## src/rtl/cpu_pkg.sv

```systemverilog
// Shared encodings for the 8-bit CPU: sequencer states, opcodes, ALU and bus select codes.
// Decode helpers let the controller classify an opcode in one place.
package cpu_pkg;

    typedef enum logic [3:0] {
        S_FETCH0 = 4'd0,
        S_FETCH1 = 4'd1,
        S_FETCH2 = 4'd2,
        S_DECODE = 4'd3,
        S_OP0    = 4'd4,
        S_OP1    = 4'd5,
        S_OP2    = 4'd6,
        S_OP3    = 4'd7,
        S_OP4    = 4'd8,
        S_HALT   = 4'd9
    } state_t;

    localparam logic [7:0] OP_LDA_IMM = 8'h86;
    localparam logic [7:0] OP_LDA_DIR = 8'h87;
    localparam logic [7:0] OP_LDB_IMM = 8'h88;
    localparam logic [7:0] OP_LDB_DIR = 8'h89;
    localparam logic [7:0] OP_STA_DIR = 8'h96;
    localparam logic [7:0] OP_STB_DIR = 8'h97;
    localparam logic [7:0] OP_ADD_AB  = 8'h42;
    localparam logic [7:0] OP_SUB_AB  = 8'h43;
    localparam logic [7:0] OP_AND_AB  = 8'h44;
    localparam logic [7:0] OP_OR_AB   = 8'h45;
    localparam logic [7:0] OP_INCA    = 8'h46;
    localparam logic [7:0] OP_INCB    = 8'h47;
    localparam logic [7:0] OP_DECA    = 8'h48;
    localparam logic [7:0] OP_DECB    = 8'h49;
    localparam logic [7:0] OP_BRA     = 8'h20;
    localparam logic [7:0] OP_BMI     = 8'h21;
    localparam logic [7:0] OP_BEQ     = 8'h23;
    localparam logic [7:0] OP_BNE     = 8'h24;
    localparam logic [7:0] OP_BVS     = 8'h25;
    localparam logic [7:0] OP_BCS     = 8'h27;
    localparam logic [7:0] OP_HALT    = 8'hFF;

    localparam logic [2:0] ALU_ADD = 3'b000;
    localparam logic [2:0] ALU_SUB = 3'b001;
    localparam logic [2:0] ALU_AND = 3'b010;
    localparam logic [2:0] ALU_OR  = 3'b011;
    localparam logic [2:0] ALU_INC = 3'b100;
    localparam logic [2:0] ALU_DEC = 3'b101;

    localparam logic [1:0] BUS1_PC = 2'b00;
    localparam logic [1:0] BUS1_A  = 2'b01;
    localparam logic [1:0] BUS1_B  = 2'b10;

    localparam logic [1:0] BUS2_ALU  = 2'b00;
    localparam logic [1:0] BUS2_BUS1 = 2'b01;
    localparam logic [1:0] BUS2_MEM  = 2'b10;

    function automatic logic is_ld_imm(input logic [7:0] op);
        return (op == OP_LDA_IMM) || (op == OP_LDB_IMM);
    endfunction

    function automatic logic is_ld_dir(input logic [7:0] op);
        return (op == OP_LDA_DIR) || (op == OP_LDB_DIR);
    endfunction

    function automatic logic is_store(input logic [7:0] op);
        return (op == OP_STA_DIR) || (op == OP_STB_DIR);
    endfunction

    function automatic logic is_alu_ab(input logic [7:0] op);
        return (op == OP_ADD_AB) || (op == OP_SUB_AB) || (op == OP_AND_AB) || (op == OP_OR_AB);
    endfunction

    function automatic logic is_incdec(input logic [7:0] op);
        return (op == OP_INCA) || (op == OP_INCB) || (op == OP_DECA) || (op == OP_DECB);
    endfunction

    function automatic logic is_branch(input logic [7:0] op);
        return (op == OP_BRA) || (op == OP_BMI) || (op == OP_BEQ) ||
               (op == OP_BNE) || (op == OP_BVS) || (op == OP_BCS);
    endfunction

    function automatic logic is_known(input logic [7:0] op);
        return is_ld_imm(op) || is_ld_dir(op) || is_store(op) ||
               is_alu_ab(op) || is_incdec(op) || is_branch(op);
    endfunction

    function automatic logic [2:0] alu_sel_of(input logic [7:0] op);
        logic [2:0] sel;
        case (op)
            OP_SUB_AB:        sel = ALU_SUB;
            OP_AND_AB:        sel = ALU_AND;
            OP_OR_AB:         sel = ALU_OR;
            OP_INCA, OP_INCB: sel = ALU_INC;
            OP_DECA, OP_DECB: sel = ALU_DEC;
            default:          sel = ALU_ADD;
        endcase
        return sel;
    endfunction

endpackage

```

## src/rtl/branch_cond.sv

```systemverilog
// Branch condition evaluator: decides from the opcode and the {N,Z,V,C} flags whether a branch is taken.
// Non-branch opcodes always report not-taken.
module branch_cond
    import cpu_pkg::*;
(
    input  logic [7:0] i_ir,
    input  logic [3:0] i_nzvc,
    output logic       o_taken
);

    always_comb begin
        o_taken = 1'b0;
        case (i_ir)
            OP_BRA:  o_taken = 1'b1;
            OP_BMI:  o_taken = i_nzvc[3];
            OP_BEQ:  o_taken = i_nzvc[2];
            OP_BNE:  o_taken = ~i_nzvc[2];
            OP_BVS:  o_taken = i_nzvc[1];
            OP_BCS:  o_taken = i_nzvc[0];
            default: o_taken = 1'b0;
        endcase
    end

endmodule

```

## src/rtl/control_unit.sv

```systemverilog
// Moore fetch-decode-execute sequencer driving every datapath strobe and the memory write.
// The FSM state is exported on o_dbg_state; all other outputs are held at 0 while reset is high.
module control_unit
    import cpu_pkg::*;
(
    input  logic       clk,
    input  logic       reset,
    input  logic [7:0] IR,
    input  logic [3:0] CCR_Result,
    output logic       IR_Load,
    output logic       MAR_Load,
    output logic       PC_Load,
    output logic       PC_Inc,
    output logic       A_Load,
    output logic       B_Load,
    output logic [2:0] ALU_Sel,
    output logic       CCR_Load,
    output logic [1:0] Bus1_Sel,
    output logic [1:0] Bus2_Sel,
    output logic       write,
    output logic       halted,
    output state_t     o_dbg_state
);

    state_t r_state;
    state_t w_next_state;
    logic   r_taken;
    logic   w_taken;

    branch_cond u_branch_cond (
        .i_ir    (IR),
        .i_nzvc  (CCR_Result),
        .o_taken (w_taken)
    );

    assign o_dbg_state = r_state;

    always_ff @(posedge clk) begin
        if (reset) begin
            r_state <= S_FETCH0;
            r_taken <= 1'b0;
        end else begin
            r_state <= w_next_state;
            // Flags are sampled once in decode so the execute states see a stable decision.
            if (r_state == S_DECODE) begin
                r_taken <= w_taken;
            end
        end
    end

    always_comb begin
        w_next_state = r_state;
        case (r_state)
            S_FETCH0: w_next_state = S_FETCH1;
            S_FETCH1: w_next_state = S_FETCH2;
            S_FETCH2: w_next_state = S_DECODE;
            S_DECODE: begin
                if (IR == OP_HALT) begin
                    w_next_state = S_HALT;
                end else if (is_known(IR)) begin
                    w_next_state = S_OP0;
                end else begin
                    w_next_state = S_FETCH0;
                end
            end
            S_OP0: begin
                if (is_alu_ab(IR) || is_incdec(IR) || (is_branch(IR) && !r_taken)) begin
                    w_next_state = S_FETCH0;
                end else begin
                    w_next_state = S_OP1;
                end
            end
            S_OP1:   w_next_state = S_OP2;
            S_OP2:   w_next_state = (is_ld_imm(IR) || is_branch(IR)) ? S_FETCH0 : S_OP3;
            S_OP3:   w_next_state = is_store(IR) ? S_FETCH0 : S_OP4;
            S_OP4:   w_next_state = S_FETCH0;
            S_HALT:  w_next_state = S_HALT;
            default: w_next_state = S_FETCH0;
        endcase
    end

    always_comb begin
        IR_Load  = 1'b0;
        MAR_Load = 1'b0;
        PC_Load  = 1'b0;
        PC_Inc   = 1'b0;
        A_Load   = 1'b0;
        B_Load   = 1'b0;
        ALU_Sel  = ALU_ADD;
        CCR_Load = 1'b0;
        Bus1_Sel = BUS1_PC;
        Bus2_Sel = BUS2_ALU;
        write    = 1'b0;
        halted   = 1'b0;
        if (!reset) begin
            case (r_state)
                S_FETCH0: begin
                    Bus1_Sel = BUS1_PC;
                    Bus2_Sel = BUS2_BUS1;
                    MAR_Load = 1'b1;
                end
                S_FETCH1: PC_Inc = 1'b1;
                S_FETCH2: begin
                    Bus2_Sel = BUS2_MEM;
                    IR_Load  = 1'b1;
                end
                S_OP0: begin
                    if (is_ld_imm(IR) || is_ld_dir(IR) || is_store(IR) ||
                        (is_branch(IR) && r_taken)) begin
                        Bus1_Sel = BUS1_PC;
                        Bus2_Sel = BUS2_BUS1;
                        MAR_Load = 1'b1;
                    end else if (is_branch(IR)) begin
                        PC_Inc = 1'b1;
                    end else if (is_alu_ab(IR) || is_incdec(IR)) begin
                        Bus1_Sel = (IR == OP_INCB || IR == OP_DECB) ? BUS1_B : BUS1_A;
                        Bus2_Sel = BUS2_ALU;
                        ALU_Sel  = alu_sel_of(IR);
                        CCR_Load = 1'b1;
                        if (IR == OP_INCB || IR == OP_DECB) begin
                            B_Load = 1'b1;
                        end else begin
                            A_Load = 1'b1;
                        end
                    end
                end
                S_OP1: begin
                    // Taken branches only wait here for the operand read.
                    if (is_ld_imm(IR) || is_ld_dir(IR) || is_store(IR)) begin
                        PC_Inc = 1'b1;
                    end
                end
                S_OP2: begin
                    Bus2_Sel = BUS2_MEM;
                    if (is_ld_imm(IR)) begin
                        A_Load = (IR == OP_LDA_IMM);
                        B_Load = (IR == OP_LDB_IMM);
                    end else if (is_ld_dir(IR) || is_store(IR)) begin
                        MAR_Load = 1'b1;
                    end else if (is_branch(IR)) begin
                        PC_Load = 1'b1;
                    end
                end
                S_OP3: begin
                    if (is_store(IR)) begin
                        Bus1_Sel = (IR == OP_STA_DIR) ? BUS1_A : BUS1_B;
                        write    = 1'b1;
                    end
                end
                S_OP4: begin
                    if (is_ld_dir(IR)) begin
                        Bus2_Sel = BUS2_MEM;
                        A_Load   = (IR == OP_LDA_DIR);
                        B_Load   = (IR == OP_LDB_DIR);
                    end
                end
                S_HALT:  halted = 1'b1;
                default: halted = 1'b0;
            endcase
        end
    end

endmodule

```

## config.mk

```make
export PLATFORM = ihp-sg13g2
export DESIGN_NAME = control_unit
export DESIGN_NICKNAME = d
export VERILOG_FILES = /design/src/rtl/cpu_pkg.sv /design/src/rtl/branch_cond.sv /design/src/rtl/control_unit.sv
export SDC_FILE = /design/constraint.sdc
export NUM_CORES = 1
export LEC_CHECK = 0
export ABC_CLOCK_PERIOD_IN_PS = 1700
export BUFFER_PORTS_ARGS = -buffer_cell sg13g2_buf_2
export CELL_PAD_IN_SITES_DETAIL_PLACEMENT = 2
export CELL_PAD_IN_SITES_GLOBAL_PLACEMENT = 2
export CORE_MARGIN = 22
export CORE_UTILIZATION = 32
export CTS_BUF_LIST = sg13g2_buf_4 sg13g2_buf_8
export CTS_CLUSTER_SIZE = 7
export DETAILED_ROUTE_END_ITERATION = 10
export PLACE_DENSITY_LB_ADDON = 0.1
export SYNTH_ARGS = -nofsm -noshare
export SYNTH_HDL_FRONTEND = slang
export SYNTH_HIERARCHICAL = 1
export SYNTH_SLANG_ARGS = --single-unit
export TNS_END_PERCENT = 20
```

## constraint.sdc

```tcl
create_clock -name clk -period 1.7 [get_ports clk]
set_input_delay 0.255 -clock clk [delete_from_list [all_inputs] [get_ports clk]]
set_output_delay 0.255 -clock clk [all_outputs]
set_load 0.1 [all_outputs]
```

======== Yosys cells after proc, flatten, opt, wreduce, memory -nomap -nowiden ========
Cells that the tools add are included.
word-level totals
  flip-flop bits (word level) ............. 5
  input bits .............................. 14
  output and inout port bits .............. 20
  logic and storage cells ................. 132
cells by class
  equality and inequality tests ........... 30
  mux-type cells .......................... 67
  bitwise operators ....................... 1
  reduce and logical (&&, ||, !) cells .... 32
operators with widths
  kind                                                                    count
  8-bit by 7-bit equality test with 1-bit output (second input constant)  8
  8-bit equality test (second input constant)                             7
  8-bit by 6-bit equality test with 1-bit output (second input constant)  6
  1-bit two-way mux                                                       39
  4-bit one-hot mux with 9 select lines                                   1
  1-bit logical OR                                                        25
  3-bit two-way mux                                                       8
  2-bit two-way mux                                                       9
  4-bit by 3-bit equality test with 1-bit output (second input constant)  4
  3-bit one-hot mux with 5 select lines                                   1
  1-bit one-hot mux with 3 select lines                                   4
  4-bit by 2-bit equality test with 1-bit output (second input constant)  2
  4-bit equality test (second input constant)                             2
  4-bit two-way mux                                                       2
  2-bit one-hot mux with 4 select lines                                   1
  1-bit one-hot mux with 6 select lines                                   1
  2-bit OR reduction                                                      3
  4-bit by 1-bit equality test with 1-bit output (second input constant)  1
  4-bit zero test                                                         1
  2-bit one-hot mux with 2 select lines                                   1
  1-bit logical AND                                                       2
  1-bit zero test                                                         1
  1-bit inverter                                                          1

======== Longest topological paths before layout ========
Gate-level depths: netlist (run 1).
  word-level depth ........................ 11
  mapped depth ............................ 6
  gate-level depth less buffers ........... 6

======== By module ========
Netlist (run 1), hierarchy kept.
modules (own cells, without submodules)
  module        times used  cells an instance  area an instance (um2)  seq. area each (um2)
  control_unit  1           131                1,436.9                 244.9
  branch_cond   1           12                 123.4                   0.0

======== Least setup slack after synthesis (run 1) ========
No wires, ideal clock.
  path type ............................... register -> output
  start point ............................. register r_state[2] (netlist: o_dbg_state[2])
  end point ............................... output port B_Load
  arrival time ............................ 2.594 ns
  data required time ...................... 1.445 ns
  setup slack ............................. -1.149 ns
  cell stages (with the launch flop) ...... 6
  path buffers ............................ 0
  cell sequence ........................... dfrbpq_1 > nor2b_2 > nand4_1 > nor3_1 > o21ai_1 > o21ai_1
between the ends
  word-level cells in the longest chain between the ends .. 3
  elaborated cells on any way between the ends .. 5
  classes of those cells .................. 3 x eq/ne; 2 x mux
RTL lines
  element                                                                                       RTL line            source
  start, declared                                                                               control_unit.sv:25  state_t r_state;
  start signal, assigned                                                                        control_unit.sv:43  r_state <= w_next_state;
  4-bit equality test / 4-bit by 3-bit equality test with 1-bit output (equally long branches)  control_unit.sv:96  case (r_state)
  1-bit one-hot mux with 3 select lines *                                                       control_unit.sv:96
  1-bit two-way mux *                                                                           control_unit.sv:95  if (!reset) begin
  end, declared                                                                                 control_unit.sv:15  output logic B_Load,
Every way passes the cells marked *; elsewhere a longest branch is shown, timed or not.

======== Final worst setup path (run 1) ========
  start point ............................. input port IR[1]
  end point ............................... output port B_Load
between the ends
  word-level cells in the longest chain between the ends .. 11
  elaborated cells on any way between the ends .. 48
  classes of those cells .................. 20 x eq/ne; 8 x mux; 20 x reduce/logical
RTL lines
  element                                         RTL line             source
  start, declared                                 control_unit.sv:8    input logic [7:0] IR,
  8-bit by 6-bit equality test with 1-bit output  cpu_pkg.sv:76        return (op == OP_BRA) || (op == OP_BMI) || (op == OP_BEQ) ||
  1-bit logical OR (3 in series)                  cpu_pkg.sv:76
  1-bit logical OR (2 in series)                  cpu_pkg.sv:77        (op == OP_BNE) || (op == OP_BVS) || (op == OP_BCS);
  1-bit logical AND                               control_unit.sv:109  (is_branch(IR) && r_taken)) begin
  1-bit logical OR                                control_unit.sv:108  if (is_ld_imm(IR) || is_ld_dir(IR) || is_store(IR) ||
  1-bit two-way mux                               control_unit.sv:108
  1-bit one-hot mux with 3 select lines *         control_unit.sv:96
  1-bit two-way mux *                             control_unit.sv:95
Marked as above.

==> results by group, run 1 <==
Run status
  • Run status: finished clean

Drt
  • Vias/cell: 6.01
  • DR vias: 1148
  • Total routed wirelength: 5.15 mm
  • DRT iter0 DRCs: 53
  • Antenna Violating Nets Remaining: 0
  • DRC Markers: 0
  • DRT Pass-1 Iters: 4
  • Mean routed wirelength per cell: 26.9 um

Placed design
  • PortBufs: 33
  • Gpl congestion: 0.518
  • DP HPWL: 4.28 mm

Floorplanning
  • Die X: 114 um
  • Die Ht: 114 um
  • Core area: 4740 um^2
  • # Taps: 0
  • Num ports: 34
  • Rows: 18
  • Die area: 13000 um^2
  • Initial Utilization: 33.0%

Finish
  • Final core utilization: 46.8%
  • Share of cells above drive strength 1: 28.8%
  • Commonest cells after routing, fill and taps aside: buf_2, o21ai_1, nor2_1, nand2_1, buf_1
  • Leading cell type in the layout, fill and taps excluded: buf_2
  • Area grow syn2layout: 42.0%
  • Fillcell total: 345
  • Diode count: 0
  • Nets: 206

STA
  • Pins Over Slew Limit: 0
  • Max_slew headroom: 89.2%
  • Setup Viol. Count Final: 0
  • Tmin final: 1.60 ns
  • Slew @ Worst Pin: 0.272 ns
  • Worst clock skew: 0.000978 ns
  • Crit share post-route: 93.9%
  • Unrepaired setup endpoints after global routing: true
  • Max-fanout violation count: 0
  • Final hold slack: 0.328 ns
  • Maximum clock rate: 627 MHz
  • Final hold vios: 0

Critical path
  • Crit path DAT: 1.34 ns
  • Slowest CP cell: nor2b_1
  • Worst setup EP type: output pin
  • CP required: 1.44 ns
  • CP max stage delay: 0.23 ns
  • Family with the most delay on the worst path: buffers and inverters
  • Buf+Inv Stages, Crit Path: 3
  • CP Max Fanout: 8
  • Crit path launch type: primary input
  • Worst Reg-to-Reg Cells: 6
  • R2r setup slk: 0.52 ns
  • Crit Path Category: primary input to output pin
  • R2R Path End: o_dbg_state[0]$_SDFF_PP0_
  • Crit path top cell by count: o21ai_1
  • RR Startpoint: o_dbg_state[0]$_SDFF_PP0_
  • CP cell instances: buf_2 -> buf_1 -> nor2b_1 -> a22oi_1 -> nor3_2 -> o21ai_1 -> o21ai_1 -> buf_8

GRT
  • Initial antenna violation count: 0
  • Gr usage total: 5.73%
  • Pin count of the biggest net entering global routing: 9
  • First-pass GRT wire length: 8.20 mm
  • Global route overflow: 0
  • Vias in the first global route: 1302

Min path
  • Hold Path Sink: r_taken$_SDFFE_PP0P_
  • Hold Path Class: flip-flop to flip-flop
  • Hold Path Stages: 2
  • Critical hold path startpoint: r_taken$_SDFFE_PP0P_

Clocking
  • CTS tree: built
  • Max H-tree Level: 1
  • Root Buffer: buf_4
  • CTS Buf Count: 3
  • CTS max path bufs: 2
  • Worst-skew pair later-pin latency: 0.16 ns
  • Worst-path clk slew: 0.03 ns
  • CTS resizes: 0
  • CTS Hold Bufs: 0
  • Sink Count: 5
  • Post-CTS setup buffer count: 0

Pwr
  • Power Density: 190 nW/um^2
  • Pwr Total: 422 uW
  • Peak supply drop: 1.35 mV
  • P_leak: 0.163 uW

Run
  • MaxCap Viol Count: 0

Synth
  • Post-synth top flop: dfrbpq_1
  • Sequential fraction of the synthesis area: 15.7%
  • Yosys warns: 4
  • Cells after Synth: 143
  • Yosys reg bits: 5
  • Syn Std Cell Area: 1560 um^2
  • Post-synth cell types: 31
  • Post-Syn Area per Cell: 10.9 um^2
state kept, by name, summed over array words and instances, names as in the netlist:
signal       count
o_dbg_state      4
r_taken          1
cells in the mapped netlist, drive strengths merged (2+ instances only):
cell     n  share of area [%]
a21oi   11                6.7
a221oi   4                3.7
a22oi    2                1.4
and2     7                4.1
and3     2                1.6
buf      5                3.5
dfrbpq   5                 16
inv     10                3.7
nand2   11                5.1
nand2b   7                4.1
nand3    4                2.3
nand3b   3                2.4
nand4    5                3.5
nor2    15                7.2
nor2b    9                5.5
nor3     8                4.7
nor4     8                7.7
o21ai   16                9.3
or2      5                2.9
or4      2                1.9
layer usage:
layer   vias up  global-route usage (%)  part of all wire, %  wire length, um
Metal1      604                       -                    -                -
Metal2      542                    14.2                   53             2720
Metal3        2                    9.35                   47             2420
Metal4        0                       0                0.097                5
Metal5        -                       0                    0                0
stage by stage:
step	setup WS (ns)	area, um^2	std cells	setup TNS [ns]
after floorplan	-0.402	1610	147	-1.06
after global placement	0.128	2140	187	0
after detailed placement	0.0869	2140	187	0
after CTS	0.0602	2190	191	0
after global routing	-0.0342	2220	191	-0.0797
final	0.104	2220	191	0
where the power goes:
group	internal [uW]	switching (uW)
clock network	65.9	30.9
registers	165	3.79
logic	53.6	102
layout make-up:
class                      count  area [um^2]  area share [%]
multi-input combinational    122         1240            55.9
clock inverter                 1         5.44           0.246
inverter                      10         58.1            2.62
tie                            5         36.3            1.64
timing repair buffer          45          582            26.3
sequential                     5          252            11.4
clock buffer                   3         43.5            1.97
worst register-to-register path, stage delays in order (launching register included):
cell and delay [ns]:
dfrbpq_2 0.19, buf_1 0.15, nor2b_1 0.19, nand2_1 0.10, a221oi_1 0.20, nor3_1 0.12, a21oi_1 0.11
cell families (layout without fill, tap and decap cells):
logic type,Yosys count,in the layout,synth area share [%]
AOI/OAI and AO/OA,34,34,22.0
other,1,5,0.465
and+or+nand+nor,87,87,53.7
DFF,5,5,15.7
xor gates and xnor gates,1,1,0.930
buffers and inverters,15,59,7.21
how the worst max path moves through the flow:
| stage | from | end | slack, ns | cells after the start |
|---|---|---|---|---|
| 4_1_cts | o_dbg_state[1]$_SDFF_PP0_ | A_Load | 0.06 | 7 |
| 3_5_place_dp | IR[6] | Bus1_Sel[0] | 0.09 | 6 |
| 6_report | IR[1] | B_Load | 0.10 | 8 |
| 2_1_floorplan | o_dbg_state[2]$_SDFF_PP0_ | B_Load | -0.40 | 5 |
| 5_1_grt | IR[1] | B_Load | -0.03 | 8 |
| 3_3_place_gp | IR[1] | PC_Inc | 0.13 | 8 |
Power figures use the tool's default switching activity.
==> run 2: changes to the inputs <==
Settings changed: CORE_UTILIZATION 32 to 31, SYNTH_HIERARCHICAL 1 to default.
==> results by group, run 2 <==
Clocking
  • Sink Count: 5 (unchanged)
  • CTS tree: built
  • Worst-skew pair later-pin latency: 0.16 ns (about the same)
  • Worst-path clk slew: 0.03 ns (about the same)
  • Max H-tree Level: 1 (unchanged)
  • CTS max path bufs: 2 (unchanged)
  • Root Buffer: buf_4
  • CTS Buf Count: 3 (unchanged)

STA
  • Tmin final: 1.56 ns (-0.0387 ns)
  • Slew @ Worst Pin: 0.220 ns (-0.0520 ns)
  • Final hold vios: 0 (unchanged)
  • Maximum clock rate: 642 MHz (+2.5%)
  • Setup Viol. Count Final: 0 (unchanged)
  • Unrepaired setup endpoints after global routing: false
  • Max-fanout violation count: 0 (unchanged)
  • Crit share post-route: 91.6% (-2.3 points)
  • Worst clock skew: 0.00139 ns (+0.000414 ns)
  • Pins Over Slew Limit: 0 (unchanged)
  • Max_slew headroom: 91.2% (+2.1 points)
  • Final hold slack: 0.305 ns (-0.0230 ns)

Run
  • MaxCap Viol Count: 0 (unchanged)

Drt
  • Total routed wirelength: 4.87 mm (-5.4%)
  • DR vias: 1065 (-7.2%)
  • Wl on Metal2: 2.71 mm (-0.11%)
  • Metal3 wire length: 2.12 mm (-13%)
  • WL Metal4: 34 um (+580%)
  • DRC Markers: 0 (unchanged)
  • Vias/cell: 6.09 (+1.3%)
  • DRT Pass-1 Iters: 5 (+1)
  • Antenna Violating Nets Remaining: 0 (unchanged)
  • Mean routed wirelength per cell: 27.8 um (+3.2%)
  • DRT iter0 DRCs: 34 (-36%)

Critical path
  • Worst setup EP type: output pin
  • Worst path depth: 6 (-2)
  • Crit path top cell by count: or4_1
  • CP Max Fanout: 4 (-4)
  • Crit path launch type: primary input
  • Buf+Inv Stages, Crit Path: 2 (-1)
  • CP required: 1.44 ns (about the same)
  • Slowest CP cell: or4_1
  • CP max stage delay: 0.24 ns (about the same)
  • Worst Reg-to-Reg Cells: 6 (unchanged)
  • CP cell instances: buf_2 -> nand2b_1 -> or4_1 -> or4_1 -> o21ai_1 -> buf_16
  • Crit path DAT: 1.30 ns (-0.04 ns)
  • Crit Path Category: primary input to output pin
  • Family with the most delay on the worst path: simple AND/OR/NAND/NOR gates

Run status
  • Run status: finished clean

Pwr
  • Register share of total power: 41.8% (+1.8 points)
  • Pwr Total: 406 uW (-3.7%)
  • Net load switching power: 129 uW (-5.6%)
  • P_leak: 0.158 uW (-2.6%)
  • Int Pwr: 277 uW (-2.7%)
  • Combinational share of power: 34.2% (-2.8 points)
  • Peak supply drop: 3.35 mV (+150%)
  • Clock power frac: 24.0% (+1.0 points)
  • Power Density: 213 nW/um^2 (+12%)
  • Sw frac: 31.8% (-0.66 points)

Finish
  • Reg area: 252 um^2 (unchanged)
  • Diode count: 0 (unchanged)
  • Area occupied by multi-input gates: 1050 um^2 (-15%)
  • Share of cells above drive strength 1: 24.0% (-4.8 points)
  • Fillcell total: 326 (-5.5%)
  • Commonest cells after routing, fill and taps aside: buf_2, o21ai_1, nand2b_1
  • Nets: 190 (-7.8%)
  • Leading cell type in the layout, fill and taps excluded: buf_2
  • Area grow syn2layout: 30.8%
  • Largest register FFs: 4 (unchanged)

Synth
  • Post-synth top flop: dfrbpq_1
  • Post-synth cell types: 26 (-16%)
  • Yosys reg bits: 5 (unchanged)
  • Top-area cell type share of the netlist area: 16.8% (+1.1 points)
  • Post-Syn Area per Cell: 11.1 um^2 (+1.9%)
  • Syn Std Cell Area: 1460 um^2 (-6.6%)
  • Yosys warns: 1 (-3)
  • Post-synth top cells: o21ai_1, a21oi_1, nand2b_1
  • Cells after Synth: 131 (-8.4%)
  • Top-count cell post-synth: o21ai_1
  • Synth top area cells: dfrbpq_1, o21ai_1, a21oi_1, nand2b_1, nor2b_1
  • Sequential fraction of the synthesis area: 16.8% (+1.1 points)
  • Largest area contributor in the netlist: dfrbpq_1

Floorplanning
  • Die X: 113 um (-1.1%)
  • # Taps: 0 (unchanged)
  • Core area: 4380 um^2 (-7.5%)
  • Num ports: 34 (unchanged)
  • Die Ht: 113 um (-1.1%)
  • Rows: 17 (-1)
  • Die area: 12700 um^2 (-2.2%)
  • Initial Utilization: 33.3% (+0.31 points)

Placed design
  • PortBufs: 33 (unchanged)
  • DP HPWL: 4.01 mm (-6.4%)
  • Gpl congestion: 0.510 (-1.4%)

GRT
  • Initial antenna violation count: 0 (unchanged)
  • Vias in the first global route: 1200 (-7.8%)
  • Global route overflow: 0 (unchanged)
  • First-pass GRT wire length: 7.73 mm (-5.7%)
  • Gr usage total: 5.44% (-0.29 points)
  • Pin count of the biggest net entering global routing: 9 (unchanged)

Min path
  • Hold Path Class: primary input to flip-flop
  • Hold Path Stages: 2 (unchanged)
## run 2: changes by cell type in the layout (fill, tap and decap cells not counted), sizes merged, moves of 2 or more
cell    change
nand2b      +5
nand4       -2
nor2        -4
a21o        +4
nand2       -4
nor4        -5
and2        -4
o21ai       -2
buf         -3
## run 2: per-stage QoR
step / util [%] / worst slack, ns / cells / area [um^2] / setup TNS (ns)
after global placement: 41.9 / 0.127 / 170 / 1840 / 0
after detailed placement: 41.9 / 0.111 / 170 / 1840 / 0
after global routing: 43.5 / 0.0442 / 175 / 1910 / 0
after CTS: 43.0 / 0.102 / 174 / 1890 / 0
after floorplan: - / -0.226 / 135 / 1520 / -0.389
final: 43.5 / 0.143 / 175 / 1910 / 0
## run 2: worst reg2reg max path: stages (launching register included)
cell      delay (ns)
dfrbpq_2        0.22
buf_1           0.16
nor2b_1         0.16
nand4_1         0.14
o21ai_1         0.18
a22oi_1         0.11
nor3_1          0.09
## run 2: kinds of logic (layout without fill, tap and decap cells)
kind of cell / after synthesis / count (layout) / synth area share, %
compound gates: 36 / 36 / 25.0
flops: 5 / 5 / 16.8
simple gates: 72 / 72 / 45.6
other cells: 1 / 5 / 0.498
buf+inv: 16 / 56 / 11.1
xor+xnor: 1 / 1 / 0.996
## run 2: metal layers
metal	global-route usage, %	share of wire, %	up-vias
Metal5	0	0	-
Metal4	0	0.70	0
Metal3	8.62	43	13
Metal2	13.8	56	506
Metal1	-	-	546
## run 2: area by class of cell
cell class | instances | area share [%]
tie cells | 5 | 1.90
flip-flops and latches | 5 | 13.2
clock buffers | 3 | 2.29
multi-input cells | 109 | 55.0
inverters | 10 | 2.86
clock inverters | 1 | 0.286
repair buffers | 42 | 24.4
## run 2: what timing repair did
action,4_1_cts,5_1_grt
endpoints found under the hold margin,0,0
setup buffers,0,1
setup endpoints to repair,0,2
resized for setup,0,1
hold buffers,0,0
## run 2: path summary, 6_finish.rpt
path,startpoint,end,slack (ns)
worst min-delay path,reset,r_taken$_SDFFE_PP0P_,0.31
worst min register to register,r_taken$_SDFFE_PP0P_,r_taken$_SDFFE_PP0P_,0.36
worst max-delay path,IR[6],Bus1_Sel[0],0.14
worst max register to register,o_dbg_state[1]$_SDFF_PP0_,o_dbg_state[3]$_SDFF_PP0_,0.50
## run 2: power by group through the flow
stage / registers [uW] / logic (uW) / clock network, uW
detailed placement: 171 / 137 / 0
CTS: 170 / 137 / 99.8
global placement: 171 / 133 / 0
finish: 170 / 139 / 97.6
floorplan: 183 / 86.9 / 0
global route: 170 / 150 / 107
==> run 3: changes to the inputs <==
Settings changed: BUFFER_PORTS_ARGS -buffer_cell sg13g2_buf_2 to default, CORE_AREA from default to 22 22 85 88, CORE_MARGIN 22 to default, CORE_UTILIZATION 31 to default, DIE_AREA from default to 0 0 107 110, DONT_BUFFER_PORTS from default to 1, TNS_END_PERCENT 20 to default.
==> results by group, run 3 (synthesized netlist as in run 2, its figures left out) <==
GRT
  • Vias in the first global route: 1066 (-11%)
  • First-pass GRT wire length: 7.23 mm (-6.5%)
  • Gr usage total: 5.57% (+0.13 points)
  • Global route overflow: 0 (unchanged)
  • Initial antenna violation count: 0 (unchanged)
  • Pin count of the biggest net entering global routing: 13 (+4)

Finish
  • Share of cells above drive strength 1: 17.1% (-6.9 points)
  • Largest register FFs: 4 (unchanged)
  • Leading cell type in the layout, fill and taps excluded: o21ai_1
  • Nets: 173 (-8.9%)
  • Diode count: 0 (unchanged)
  • Area grow syn2layout: 27.9%
  • Final core utilization: 46.1% (+2.6 points)
  • Fillcell total: 296 (-9.2%)
  • Commonest cells after routing, fill and taps aside: o21ai_1, buf_8, nand2b_1

Clocking
  • Max H-tree Level: 1 (unchanged)
  • CTS tree: built
  • CTS Hold Bufs: 0 (unchanged)
  • Worst-path clk slew: 0.03 ns (about the same)
  • CTS Buf Count: 3 (unchanged)
  • CTS max path bufs: 2 (unchanged)
  • Root Buffer: buf_4
  • Sink Count: 5 (unchanged)
  • Worst-skew pair later-pin latency: 0.16 ns (about the same)

Placed design
  • PortBufs: 0 (-100%)
  • Gpl congestion: 0.506 (-0.84%)
  • DP HPWL: 3.91 mm (-2.5%)

Floorplanning
  • Core area: 4040 um^2 (-7.7%)
  • Initial Utilization: 36.1% (+2.8 points)
  • # Taps: 0 (unchanged)
  • Num ports: 34 (unchanged)
  • Rows: 17 (unchanged)
  • Die area: 11800 um^2 (-7.1%)
  • Die Ht: 110 um (-2.3%)
  • Die X: 107 um (-4.9%)

Pwr
  • Sw frac: 29.7% (-2.1 points)
  • P_leak: 0.142 uW (-10%)
  • Int Pwr: 270 uW (-2.6%)
  • Combinational share of power: 30.4% (-3.8 points)
  • Net load switching power: 114 uW (-12%)
  • Register share of total power: 44.3% (+2.5 points)
  • Power Density: 206 nW/um^2 (-3.4%)
  • Peak supply drop: 2.30 mV (-31%)
  • Clock power frac: 25.4% (+1.4 points)

Critical path
  • Crit Path Category: flip-flop to output pin
  • R2r setup slk: 0.45 ns (-0.05 ns)
  • Slowest CP cell: dfrbpq_2
  • Worst Reg-to-Reg Cells: 6 (unchanged)
  • CP cell instances: buf_1 -> nor2b_1 -> and2_1 -> nand3_1 -> o21ai_1 -> nor2b_2 -> buf_8
  • Setup crit start: o_dbg_state[3]$_SDFF_PP0_
  • CP Max Fanout: 6 (+2)
  • CP max stage delay: 0.20 ns (-0.04 ns)
  • Crit path launch type: flip-flop
  • Family with the most delay on the worst path: simple AND/OR/NAND/NOR gates
  • RR Startpoint: o_dbg_state[1]$_SDFF_PP0_
  • Buf+Inv Stages, Crit Path: 2 (unchanged)
  • R2R Path End: o_dbg_state[3]$_SDFF_PP0_
  • CP required: 1.44 ns (about the same)
  • Crit path DAT: 1.23 ns (-0.07 ns)
  • Worst setup EP type: output pin

STA
  • Setup Viol. Count Final: 0 (unchanged)
  • Max-fanout violation count: 0 (unchanged)
  • Maximum clock rate: 672 MHz (+4.6%)
  • Pins Over Slew Limit: 0 (unchanged)
  • Crit share post-route: 87.6% (-4.0 points)
  • Unrepaired setup endpoints after global routing: false
  • Worst clock skew: 0.00152 ns (+0.000130 ns)
  • Total Neg Setup Slack: 0 ns (unchanged)
  • Tmin final: 1.49 ns (-0.0687 ns)
  • Slew @ Worst Pin: 0.449 ns (+0.229 ns)
  • Max_slew headroom: 82.1% (-9.1 points)
  • Final hold vios: 0 (unchanged)

Drt
  • DRT iter0 DRCs: 75 (+120%)
  • DRC Markers: 0 (unchanged)
  • Mean routed wirelength per cell: 29.9 um (+7.4%)
  • DR vias: 1015 (-4.7%)
  • DRT Pass-1 Iters: 4 (-1)
  • Total routed wirelength: 4.72 mm (-3.0%)
  • Vias/cell: 6.42 (+5.6%)
  • Antenna Violating Nets Remaining: 0 (unchanged)

Min path
  • Critical hold path startpoint: reset
  • Hold Path Class: primary input to flip-flop
  • Hold Path Stages: 1 (-1)
  • Hold Path Sink: r_taken$_SDFFE_PP0P_

Run status
  • Run status: finished clean

Run
  • MaxCap Viol Count: 0 (unchanged)
-- run 3: metrics by stage --
step	instances	hold slack [ns]	setup WS (ns)	power, uW	instance area (um^2)
6_report	158	0.150	0.211	384	1860
3_3_place_gp	152	0.316	0.270	284	1790
4_1_cts	156	0.153	0.0768	386	1840
5_1_grt	158	0.154	0.110	399	1860
2_1_floorplan	135	0.288	-0.226	270	1530
3_5_place_dp	152	0.320	0.213	287	1790
-- run 3: worst max path at each step --
stage	depth (start not counted)	end	slack [ns]
floorplan	5	Bus1_Sel[0]	-0.23
global placement	5	Bus1_Sel[0]	0.27
detailed placement	5	Bus1_Sel[0]	0.21
CTS	6	B_Load	0.08
global route	7	Bus1_Sel[1]	0.11
finish	7	PC_Inc	0.21
-- run 3: cell type report --
| cell class | instances | area (um^2) | area share [%] |
|---|---|---|---|
| inverter | 10 | 54.4 | 2.92 |
| clock inverter | 1 | 5.44 | 0.292 |
| clock buffer | 3 | 43.5 | 2.34 |
| multi-input combinational | 109 | 1060 | 56.9 |
| tie | 5 | 36.3 | 1.95 |
| timing repair buffer | 25 | 412 | 22.1 |
| sequential | 5 | 252 | 13.5 |
-- run 3: metal layers --
metal | up-vias | GRT usage, % | wire, um
Metal1 | 510 | - | -
Metal2 | 491 | 15.0 | 2750
Metal5 | - | 0 | 0
Metal3 | 14 | 8.03 | 1920
Metal4 | 0 | 0 | 48
-- run 3: repair_timing --
item / CTS / global route
resized for setup: 0 / 0
setup buffers: 0 / 2
endpoints found under the setup margin: 0 / 4
-- run 3: power by group through the flow --
| stage | registers (uW) | clock network (uW) | logic, uW |
|---|---|---|---|
| 2_1_floorplan | 183 | 0 | 87.8 |
| 3_3_place_gp | 171 | 0 | 112 |
| 3_5_place_dp | 171 | 0 | 116 |
| 4_1_cts | 170 | 99.9 | 117 |
| 5_1_grt | 170 | 104 | 125 |
| 6_report | 170 | 97.3 | 117 |
